[src/rtl/ravenoc_pkg.sv]
// Shared NoC constants and the arbiter state type used by the network-interface TX path.
package ravenoc_pkg;

  localparam int unsigned N_VIRT_CHN = 3;
  localparam int unsigned FLIT_WIDTH = 32;
  localparam int unsigned VC_WIDTH   = (N_VIRT_CHN > 1) ? $clog2(N_VIRT_CHN) : 1;

  typedef enum logic {
    IDLE,
    LOCKED
  } s_arb_state_t;

endpackage

[src/rtl/vc_credit_cnt.sv]
// Per-VC downstream credit counter: starts full, saturates at CREDITS and flags overflow.
module vc_credit_cnt
  import ravenoc_pkg::*;
#(
  parameter int unsigned CREDITS = 4
) (
  input  logic clk,
  input  logic arst_n,
  input  logic dec_i,
  input  logic inc_i,
  output logic avail_o,
  output logic ovf_o
);

  localparam int unsigned CntW = $clog2(CREDITS + 1);

  logic [CntW-1:0] cnt_q, cnt_d;

  always_comb begin
    cnt_d = cnt_q;
    ovf_o = 1'b0;
    if (dec_i && !inc_i) begin
      cnt_d = cnt_q - CntW'(1);
    end else if (inc_i && !dec_i) begin
      if (cnt_q == CntW'(CREDITS)) begin
        ovf_o = 1'b1;
      end else begin
        cnt_d = cnt_q + CntW'(1);
      end
    end
  end

  always_ff @(posedge clk or negedge arst_n) begin
    if (!arst_n) begin
      cnt_q <= CntW'(CREDITS);
    end else begin
      cnt_q <= cnt_d;
    end
  end

  assign avail_o = (cnt_q != '0);

endmodule

[src/rtl/vc_tx_arbiter.sv]
// Credit-aware wormhole VC arbiter for the NI transmit side.
// Define NI_RR_ARB_EN for round-robin arbitration; default is fixed priority (highest VC wins).
module vc_tx_arbiter
  import ravenoc_pkg::*;
#(
  parameter int unsigned N_VC    = N_VIRT_CHN,
  parameter int unsigned CREDITS = 4,
  parameter int unsigned FLIT_W  = FLIT_WIDTH
) (
  input  logic                   clk,
  input  logic                   arst_n,
  input  logic [N_VC-1:0]        req_valid_i,
  input  logic [N_VC-1:0]        req_head_i,
  input  logic [N_VC-1:0]        req_tail_i,
  input  logic [N_VC*FLIT_W-1:0] req_flit_i,
  output logic [N_VC-1:0]        req_ready_o,
  input  logic [N_VC-1:0]        credit_i,
  output logic                   out_valid_o,
  output logic [VC_WIDTH-1:0]    out_vc_o,
  output logic [FLIT_W-1:0]      out_flit_o,
  output logic                   busy_o,
  output logic                   err_o
);

  s_arb_state_t state_q, state_d;

  logic [VC_WIDTH-1:0] lock_vc_q, lock_vc_d;
  logic [VC_WIDTH-1:0] rr_ptr_q, rr_ptr_d;
  logic [VC_WIDTH-1:0] win_idx, sel_idx;
  logic                win_found;
  int unsigned         cand;

  logic [N_VC-1:0] avail, ovf, elig, xfer;
  logic            xfer_any;

  logic                out_valid_q, out_valid_d;
  logic [VC_WIDTH-1:0] out_vc_q, out_vc_d;
  logic [FLIT_W-1:0]   out_flit_q, out_flit_d;
  logic                err_q, err_d;

  for (genvar i = 0; i < N_VC; i++) begin : g_credit
    vc_credit_cnt #(
      .CREDITS(CREDITS)
    ) u_cnt (
      .clk    (clk),
      .arst_n (arst_n),
      .dec_i  (xfer[i]),
      .inc_i  (credit_i[i]),
      .avail_o(avail[i]),
      .ovf_o  (ovf[i])
    );
  end

  // Candidates are visited from lowest to highest priority so the last hit wins.
  always_comb begin
    win_found = 1'b0;
    win_idx   = '0;
    cand      = 0;
    elig      = req_valid_i & req_head_i & avail;
    for (int unsigned k = 0; k < N_VC; k++) begin
`ifdef NI_RR_ARB_EN
      cand = (int'(rr_ptr_q) + N_VC - 1 - k) % N_VC;
`else
      // rr_ptr is pinned to 0 here, so this is a plain highest-index-first scan.
      cand = (int'(rr_ptr_q) + k) % N_VC;
`endif
      if (elig[cand]) begin
        win_found = 1'b1;
        win_idx   = VC_WIDTH'(cand);
      end
    end
  end

  always_comb begin
    state_d     = state_q;
    lock_vc_d   = lock_vc_q;
    rr_ptr_d    = rr_ptr_q;
    req_ready_o = '0;
    sel_idx     = lock_vc_q;

    unique case (state_q)
      IDLE: begin
        sel_idx = win_idx;
        if (win_found) begin
          req_ready_o[win_idx] = 1'b1;
        end
      end
      LOCKED: begin
        req_ready_o[lock_vc_q] = avail[lock_vc_q];
      end
      default: ;
    endcase

    xfer     = req_valid_i & req_ready_o;
    xfer_any = |xfer;

    unique case (state_q)
      IDLE: begin
        if (xfer_any) begin
`ifdef NI_RR_ARB_EN
          rr_ptr_d = (int'(win_idx) == N_VC - 1) ? '0 : win_idx + VC_WIDTH'(1);
`endif
          if (!req_tail_i[win_idx]) begin
            state_d   = LOCKED;
            lock_vc_d = win_idx;
          end
        end
      end
      LOCKED: begin
        if (xfer_any && req_tail_i[lock_vc_q]) begin
          state_d = IDLE;
        end
      end
      default: state_d = IDLE;
    endcase

    out_valid_d = xfer_any;
    out_vc_d    = out_vc_q;
    out_flit_d  = out_flit_q;
    if (xfer_any) begin
      out_vc_d   = sel_idx;
      out_flit_d = req_flit_i[sel_idx*FLIT_W +: FLIT_W];
    end
  end

  assign err_d = err_q | (|ovf);

  always_ff @(posedge clk or negedge arst_n) begin
    if (!arst_n) begin
      state_q     <= IDLE;
      lock_vc_q   <= '0;
      rr_ptr_q    <= '0;
      out_valid_q <= 1'b0;
      out_vc_q    <= '0;
      out_flit_q  <= '0;
      err_q       <= 1'b0;
    end else begin
      state_q     <= state_d;
      lock_vc_q   <= lock_vc_d;
      rr_ptr_q    <= rr_ptr_d;
      out_valid_q <= out_valid_d;
      out_vc_q    <= out_vc_d;
      out_flit_q  <= out_flit_d;
      err_q       <= err_d;
    end
  end

  assign out_valid_o = out_valid_q;
  assign out_vc_o    = out_vc_q;
  assign out_flit_o  = out_flit_q;
  assign busy_o      = (state_q == LOCKED);
  assign err_o       = err_q;

endmodule
[config.mk]
export PLATFORM = ihp-sg13g2
export DESIGN_NAME = vc_tx_arbiter
export DESIGN_NICKNAME = d
export VERILOG_FILES = /design/src/rtl/ravenoc_pkg.sv /design/src/rtl/vc_credit_cnt.sv /design/src/rtl/vc_tx_arbiter.sv
export SDC_FILE = /design/constraint.sdc
export NUM_CORES = 1
export LEC_CHECK = 0
export BUFFER_PORTS_ARGS = -buffer_cell sg13g2_buf_2
export CORE_MARGIN = 25
export CORE_UTILIZATION = 44
export CTS_CLUSTER_SIZE = 7
export DETAILED_ROUTE_END_ITERATION = 10
export HOLD_SLACK_MARGIN = 0.12
export PLACE_DENSITY = 0.78
export SYNTH_ARGS = -nofsm -noshare
export SYNTH_HDL_FRONTEND = slang
export SYNTH_SLANG_ARGS = --single-unit
[constraint.sdc]
create_clock -name clk -period 1.2 [get_ports clk]
set_clock_uncertainty 0.05 [all_clocks]
set_input_delay 0.18 -clock clk [delete_from_list [all_inputs] [get_ports clk]]
set_output_delay 0.18 -clock clk [all_outputs]
set_load 0.02 [all_outputs]
# == After elaboration in Yosys (flattened, before gate mapping) ==
# Index checks and enable logic that the tools add are counted.
# classes
n_addsub,6
order_cmp,4
n_eq_ne,6
shifts,1
muxes,40
bitwise_logic,7
n_reduce_logical,27
# op_table
operator,n
indexed part select 96 x 8 -> 32 bit,1
2-to-1 mux 3 bit,10
2-to-1 mux 1 bit,21
AND 3 bit,4
"adder 3 x 1 -> 3 bit, second input constant",3
"== test 3 bit, second input constant",3
logical AND 1 bit,9
nonzero test 3 bit,3
"subtractor 3 x 1 -> 3 bit, second input constant",3
binary-select mux 1 bit (select 2 bit),3
zero test 1 bit,6
"less-than comparator 2 x 3 -> 1 bit, second input constant",2
"inequality test 2 x 1 -> 1 bit, second input constant",3
case mux 3 bit (2 select lines),1
AND reduction 2 bit,3
nonzero test 2 bit,3
OR reduction 3 bit,2
demux 1 bit (select 2 bit),2
"greater-or-equal comparator 2 x 1 -> 1 bit, second input constant",2
2-to-1 mux 2 bit,2
AND reduction 3 bit,1
NOT 1 bit,2
case mux 1 bit (2 select lines),1
OR 1 bit,1
# word_totals
register_bits,48
input_bits,110
output_inout_bits,40
elab_cells,100

# == Longest topological paths before layout ==
# Gate-level depths: netlist (run 1).
# depth
ltp_word,17
depth_mapped,9
ltp_nobuf,6

# == By module ==
# A second synthesis (run 1) with hierarchy kept.
# hier_totals
cells_unflattened,398
hier_area_um2,5586.9
# modules_own_cells
mod,n_inst,cells_per_inst,area_each_um2,seq_area_each_um2
vc_tx_arbiter,1,344,4667.2,1910.6
vc_credit_cnt,3,18,306.6,147.0

# == Worst setup path after synthesis (run 1) ==
# OpenSTA, ideal clock, no wires.
# synth_timing
path_kind,reg-to-reg
from,reg state_q (netlist: busy_o)
to,reg out_flit_q[0] (netlist: out_flit_o[0])
setup_ns,0.122
t_arrival_ns,1.339
required_time_ns,1.028
slack_ns,-0.311
stages_incl_launch_ff,10
path_buffers,3
period_less_slack_ns,1.511
path_cell_list,dfrbpq_1 -> buf_8 -> nor2_2 -> a21o_1 -> a21o_1 -> and2_1 -> buf_4 -> nor2_2 -> buf_8 -> mux2_1
# synth_via
elab_chain_len,4
elab_cells_between_ends,6
cone_classes,shift (1); mux (2); bitwise (2); reduce/logical (1)
# synth_lines
item,line,source
start: declaration,vc_tx_arbiter.sv:25,"s_arb_state_t state_q, state_d;"
start signal: assignment,vc_tx_arbiter.sv:138,state_q <= state_d;
NOT 1 bit,n/a,
case mux 3 bit (2 select lines) (*),vc_tx_arbiter.sv:81,unique case (state_q)
net req_ready_o[1],vc_tx_arbiter.sv:16,"output logic [N_VC-1:0] req_ready_o,"
AND 3 bit (*),vc_tx_arbiter.sv:94,xfer = req_valid_i & req_ready_o;
OR reduction 3 bit (*),vc_tx_arbiter.sv:95,xfer_any = |xfer;
end signal: assignment,vc_tx_arbiter.sv:143,out_flit_q <= out_flit_d;
end: declaration,vc_tx_arbiter.sv:38,"logic [FLIT_W-1:0] out_flit_q, out_flit_d;"
# Mark *: on every way through the listed nets, which the timed path passes. The rest lies on a longest branch.
# A chain may end at the register's enable or synchronous reset.

# == Worst setup path in the final report (run 1) ==
# layout_timing
from,reg state_q (netlist: busy_o)
to,reg out_flit_q[20] (netlist: out_flit_o[20])
# layout_via
elab_chain_len,4
elab_cells_between_ends,6
cone_classes,shift (1); mux (2); bitwise (2); reduce/logical (1)
# layout_lines
item
"parallel branches: the longest is 4 deep, another holds indexed part select 96 x 8 -> 32 bit"
# Several ways; the timed one is not identified.

==> metrics.cfg, run 1 <==
[run_status]
outcome=finished with violations
violations=negative setup slack

[worst_setup_path]
critPathSlowestCell=dfrbpq_2
worstPathArrival_ns=1.40
critPathLaunchType=register
endpoint_kind=register
path_delay_family=compound AO/OA/AOI/OAI gates
crit_fanout=7
path_class=reg2reg
crit_chain=nor2_2 -> a21o_1 -> a21o_2 -> and2_2 -> nor2_2 -> buf_8 -> buf_8 -> mux2_1
required_ns=1.26
critPathMaxStageDelay_ns=0.23
cp.buffers_inverters=2

[logic_synthesis]
synth_top_cell_area_share=0.4443
ys.flop_type=dfrbpq_1
synth_compound_area_frac=0.1748
synth.most_common_cell=o21ai_1
synth_simple_gate_area_frac=0.1796
avgSynthCellArea_um2=15.66
synth_cell_types=26
syn_inst=338
synth_area_leaders=dfrbpq_1 (44%), mux2_1 (13%), o21ai_1 (12%)
seq_area_frac_synth=0.4443
synth_common_cells=o21ai_1 (72), dfrbpq_1 (48), nand2_1 (44), nor2_1 (39), mux2_1 (37)
yosysTopAreaCell=dfrbpq_1
synth-seq-cells=48
synth_comb_area_leader=simple AND/OR/NAND/NOR gates
ys_warn_count=1
synth_area_mm2=0.005293
synthesis.nets=448
yosys.area_share.xor_xnor=0.02194
muxShareOfSynthArea=0.1268

[placed_design]
dp_hpwl_um=13560
io_buffers=149
gp_congestion=0.5697

[global_route]
grt_max_degree=9
grt_antenna_before_repair=0
grtUsageTotal=0.08512
grt_pass1_wl_um=24240
grt_pass1_vias=3313
grt_overflow=0

[die]
taps=0
pin_count=150
die-area_mm2=0.02550
fp.dieW_um=159.7
initial_core_util=0.4589
core-area_mm2=0.01153
die_h_um=159.7
std_cell_rows=28

[final_layout]
syn2layout_area_growth_pct=53.96
final_util=0.7066
drive_above_1_share=0.4003
n_antenna_cell=0
final_nets=697

[timing]
max_freq_mhz=744.4
period_share=1.119
worst_pin_slew_ns=0.2369
fin_tns_setup_ns=-4.869
period_minus_slack_ns=1.343
setup_slack_ns=-0.1434
timing.hold.ws_ns=0.1532
drv_fanout=0
hold_viol=0
final_max_slew_viol_count=0
rsz0062_at_grt=yes
setup_violations=47
relSlewSlack=0.9055

[run]
maxCapViolCount=0

[drt]
vias=3390
via_per_inst=5.726
drt.antenna.violating_nets=0
routed_wl_um=16960
wl_per_cell_um=28.65
drcViolationCount=0
drtIter0Drc=206
first_pass_iters=5

[pwr]
peakVddDrop_v=0.01950
powerDensity_mw_per_mm2=1248
p_leak_nw=284.2

[cts]
cts_made_buffers=9
cts_tree=done
cts_buffer_depth=2
cts-root-buf=buf_4
cts.htree.levels=3
clk_latency_ns=0.23
numClockSinks=48
clkTransAtPathRegs_ns=0.05

[hold_path]
hold_path.class=in2async

==> report_power, final <==
group          total (W)  internal, W  switching [W]
registers        0.00365      0.00333       0.000324
clock network   0.000704     0.000341       0.000362
logic            0.00582      0.00318        0.00264
==> registers in the layout, indices dropped and copies added, names as in the netlist <==
signal,flops
out_flit_o,32
g_credit.u_cnt.cnt_q,9
lock_vc_q,2
out_vc_o,2
busy_o,1
err_o,1
out_valid_o,1
==> what timing repair did <==
| action | 4_1_cts | 5_1_grt |
|---|---|---|
| endpoints found under the setup margin | 48 | 50 |
| hold buffers | 1 | 0 |
| endpoints found under the hold margin | 1 | 0 |
| resized for setup | 29 | 25 |
| setup buffers | 12 | 7 |
| pin swaps | 13 | 22 |
==> per-stage QoR <==
step	cells	total power, W	instance area [um2]	setup slack, ns
5_1_grt	592	0.01075	8148	-0.2341
3_5_place_dp	557	0.008688	7428	-0.1751
2_1_floorplan	338	0.006451	5298	-0.2380
4_1_cts	585	0.009825	7933	-0.1182
3_3_place_gp	557	0.008459	7428	-0.1115
6_report	592	0.01017	8148	-0.1434
==> path summary, 6_finish.rpt <==
check / startpoint / to / slack (ns) / cells past startpoint
max in group asynchronous: arst_n / out_flit_o[17] / 0.60 / 3
min in group clk: credit_i[0] / err_o / 0.16 / 3
hold reg to reg: out_vc_o[1] / out_vc_o[1] / 0.25 / 2
setup reg to reg: busy_o / out_flit_o[20] / -0.14 / 8
setup / recovery: busy_o / out_flit_o[20] / -0.14 / 8
hold / removal: arst_n / busy_o / 0.15 / 1
==> layout make-up <==
| class | count | area, um2 |
|---|---|---|
| Timing Repair Buffer | 259 | 2814 |
| Multi-Input combinational cell | 260 | 2745 |
| Sequential cell | 48 | 2359 |
| Fill cell | 545 | 3384 |
| Clock buffer | 16 | 181.4 |
| Inverter | 9 | 48.99 |
==> cell usage in the layout, fill, tap and decap left out, drive strengths merged <==
cell,count
buf,274
o21ai,72
dfrbpq,48
nand2,44
nor2,42
mux2,37
a21oi,13
inv,9
xnor2,8
nand3,7
a21o,7
and2,6
a22oi,5
nand2b,4
nor3,4
nand3b,3
and3,2
nand4,2
nor2b,2
or3,1
or2,1
dlygate4sd3,1
==> routing by layer <==
layer,global-route usage,wire (um),part of all wire,vias to the layer above
Metal5,0,0,0,-
Metal4,0,623,0.037,0
Metal3,0.1274,7110,0.42,125
Metal2,0.2239,9226,0.54,1554
Metal1,-,-,-,1711
==> logic make-up (layout without fill, tap and decap cells) <==
| group | after synthesis | in the layout |
|---|---|---|
| AO/OA/AOI/OAI | 97 | 97 |
| XOR/XNOR | 8 | 8 |
| buffers and inverters | 30 | 284 |
| flip-flops | 48 | 48 |
| multiplexers | 37 | 37 |
| AND/OR/NAND/NOR | 118 | 118 |
No activity file was read; power rests on OpenSTA's default activity.
==> inputs of run 2 (changes only) <==
--- a/config.mk
+++ b/config.mk
@@ -7,11 +7,11 @@
 export LEC_CHECK = 0
 export BUFFER_PORTS_ARGS = -buffer_cell sg13g2_buf_2
 export CORE_MARGIN = 25
-export CORE_UTILIZATION = 44
+export CORE_UTILIZATION = 45
 export CTS_CLUSTER_SIZE = 7
 export DETAILED_ROUTE_END_ITERATION = 10
 export HOLD_SLACK_MARGIN = 0.12
-export PLACE_DENSITY = 0.78
+export PLACE_DENSITY = 0.81
 export SYNTH_ARGS = -nofsm -noshare
 export SYNTH_HDL_FRONTEND = slang
 export SYNTH_SLANG_ARGS = --single-unit
==> constraint.sdc (replaced) <==
create_clock -name clk -period 1.3 [get_ports clk]
set_clock_uncertainty 0.05 [all_clocks]
set_input_delay 0.195 -clock clk [delete_from_list [all_inputs] [get_ports clk]]
set_output_delay 0.195 -clock clk [all_outputs]
set_load 0.02 [all_outputs]
==> run 2 against run 1 <==
  * The flow still finishes with violations (negative setup slack)
  * Register-to-register slack improved by 0.02 ns
  * Clock power fell by 6.7%
  * Sequential power fell by 8.2%
  * Clock-buffer cell count did not move
  * Wire length fell by 5.6%
  * Hold slack improved by 0.013 ns
  * Cell count fell by 4.9%
  * Combinational power fell by 12%
  * Largest cell class is now multi-input gates
  * Sequential share of layout area rose by 1.0 points
  * Core utilization fell by 1.8 points
  * Critical path depth rose by 1
  * Critical endpoint is now out_flit_o[27]
  * Die area fell by 1.5%
==> metrics.cfg, run 2 (synthesis gave the netlist of run 1 again) <==
[global_route]
grt_pass1_vias=3232  ; -2.4%
gr-usage-metal4=0  ; unchanged
grt_antenna_before_repair=0  ; unchanged
grt_overflow=0  ; unchanged
gr-usage-metal2=0.2038  ; -0.02007
grtUsageTotal=0.08111  ; -0.004012
grt.busiest_layer=Metal2
use_metal3=0.1289  ; +0.001544
grt_max_degree=9  ; unchanged
grt_pass1_wl_um=23160  ; -4.5%

[drt]
routed_wl_um=16020  ; -5.6%
drcViolationCount=0  ; unchanged
drt.antenna.violating_nets=0  ; unchanged
via_per_inst=5.753  ; +0.47%
vias=3239  ; -4.5%
first_pass_iters=4  ; -1
wl_per_cell_um=28.45  ; -0.71%
drtIter0Drc=168  ; -18%

[cts]
numClockSinks=48  ; unchanged
cts_buffer_depth=2  ; unchanged
cts-root-buf=buf_4
cts.htree.levels=3  ; unchanged
clkTransAtPathRegs_ns=0.06  ; about the same
cts_tree=done
cts_made_buffers=9  ; unchanged
clk_latency_ns=0.23  ; about the same

[final_layout]
syn2layout_area_growth_pct=48.78
largest_reg_flops=32  ; unchanged
final_nets=668  ; -4.2%
drive_above_1_share=0.3890  ; -0.01135
final_cell_mix=buf_2 (157), o21ai_1 (72), buf_1 (44), dfrbpq_1 (44), nand2_1 (43)
n_antenna_cell=0  ; unchanged
final_common_cell=buf_2

[pwr]
powerDensity_mw_per_mm2=1160  ; -7.1%
peakVddDrop_v=0.01864  ; -4.4%
swShare=0.3223  ; -0.004797
p_leak_nw=291.5  ; +2.6%
p_comb_frac=0.561  ; -0.011
switchingPower_w=0.002944  ; -12%
internal_power_w=0.006188  ; -9.6%
power_frac_clock=0.072  ; +0.003
seqPwrFrac=0.367  ; +0.008

[worst_setup_path]
r2r_setup_slack_ns=-0.12  ; +0.02 ns
worstPathArrival_ns=1.48  ; +0.08 ns
critPathMaxStageDelay_ns=0.19  ; -0.04 ns
crit_fanout=7  ; unchanged
endpoint_kind=register
required_ns=1.36  ; +0.10 ns
ff2ff_path_depth=9  ; +1
reg2reg_from=g_credit[2].u_cnt.cnt_q[2]
critPathLaunchType=register
critPathSlowestCell=dfrbpq_2
path_class=reg2reg
worstReg2RegEnd=out_flit_o[27]
crit_chain=nor2b_2 -> a21o_1 -> buf_1 -> a21o_2 -> and2_2 -> nor2_2 -> buf_8 -> buf_16 -> mux2_1

[die]
pin_count=150  ; unchanged
die-area_mm2=0.02511  ; -1.5%
core-area_mm2=0.01143  ; -0.88%
fp.dieW_um=158.5  ; -0.77%
initial_core_util=0.4630  ; +0.004079
std_cell_rows=28  ; unchanged
taps=0  ; unchanged
die_h_um=158.5  ; -0.77%

[timing]
relSlewSlack=0.9201  ; +0.01464
final_max_slew_viol_count=0  ; unchanged
period_share=1.091  ; -0.02799
fin_tns_setup_ns=-3.658  ; +1.212 ns
setup_slack_ns=-0.1189  ; +0.02444 ns
max_freq_mhz=704.8  ; -5.3%
timing.hold.ws_ns=0.1662  ; +0.01299 ns
worst_pin_slew_ns=0.2002  ; -0.03670 ns
period_minus_slack_ns=1.419  ; +0.07556 ns
drv_fanout=0  ; unchanged
setup_violations=42  ; -11%
hold_viol=0  ; unchanged
rsz0062_at_grt=yes

[hold_path]
hold_path.class=in2reg
min-delay-start=credit_i[0]
hold_path_depth=3
hold_end=err_o

[run_status]
violations=negative setup slack
outcome=finished with violations

[placed_design]
io_buffers=149  ; unchanged
gp_congestion=0.6133  ; +7.7%
dp_hpwl_um=13070  ; -3.6%

[run]
maxCapViolCount=0  ; unchanged

-- run 2: worst max path at each step --
| stage | from | endpoint | slack (ns) | cells past startpoint |
|---|---|---|---|---|
| after floorplan | busy_o | out_flit_o[0] | -0.14 | 9 |
| after CTS | g_credit[2].u_cnt.cnt_q[2] | out_flit_o[27] | -0.08 | 9 |
| after global routing | g_credit[2].u_cnt.cnt_q[2] | out_flit_o[29] | -0.17 | 9 |
| final | g_credit[2].u_cnt.cnt_q[2] | out_flit_o[27] | -0.12 | 9 |
| after global placement | req_head_i[2] | out_flit_o[23] | -0.04 | 9 |
| after detailed placement | req_valid_i[1] | out_flit_o[19] | -0.08 | 10 |
-- run 2: worst max-delay path: cells and delay by family, from the launching register on --
kind / cells / cell delay [ns]
mux: 1 / 0.16
flops: 1 / 0.19
buf+inv: 3 / 0.30
compound gates: 2 / 0.30
simple gates: 3 / 0.30
-- run 2: cell type report --
cell class	instances	area [um2]
Fill cell	552	3556
Multi-Input combinational cell	260	2691
Timing Repair Buffer	230	2595
Sequential cell	48	2359
Clock buffer	16	181.4
Inverter	9	48.99
-- run 2: repair_timing --
item                                    CTS  global route
setup buffers                             7             6
gates resized for setup                  26            25
endpoints found under the setup margin   34            48
hold buffers                              1             0
pin swaps                                 5            12
endpoints found under the hold margin     1             0
-- run 2: through the flow --
| step | power [W] | util | worst slack, ns | cells | instance area, um2 |
|---|---|---|---|---|---|
| floorplan | 0.005951 | - | -0.1380 | 338 | 5296 |
| global placement | 0.007536 | 0.6265 | -0.04158 | 533 | 7161 |
| detailed placement | 0.007676 | 0.6265 | -0.07922 | 533 | 7161 |
| CTS | 0.008876 | 0.6695 | -0.07693 | 557 | 7653 |
| global route | 0.009620 | 0.6889 | -0.1735 | 563 | 7875 |
| finish | 0.009132 | 0.6889 | -0.1189 | 563 | 7875 |
-- run 2: power by group through the flow --
stage	combinational, W	clock [W]	sequential [W]
after floorplan	0.00231	0	0.00365
after global placement	0.00417	0	0.00336
after detailed placement	0.00430	0	0.00338
after CTS	0.00486	0.000669	0.00335
after global routing	0.00549	0.000721	0.00341
final	0.00512	0.000657	0.00335
-- run 2: routing by layer --
layer | up-vias | part of all wire | wire length, um
Metal4 | 2 | 0.029 | 457
Metal3 | 90 | 0.44 | 6968
Metal2 | 1503 | 0.54 | 8583
Metal5 | - | 0.00037 | 6
Metal1 | 1644 | - | -
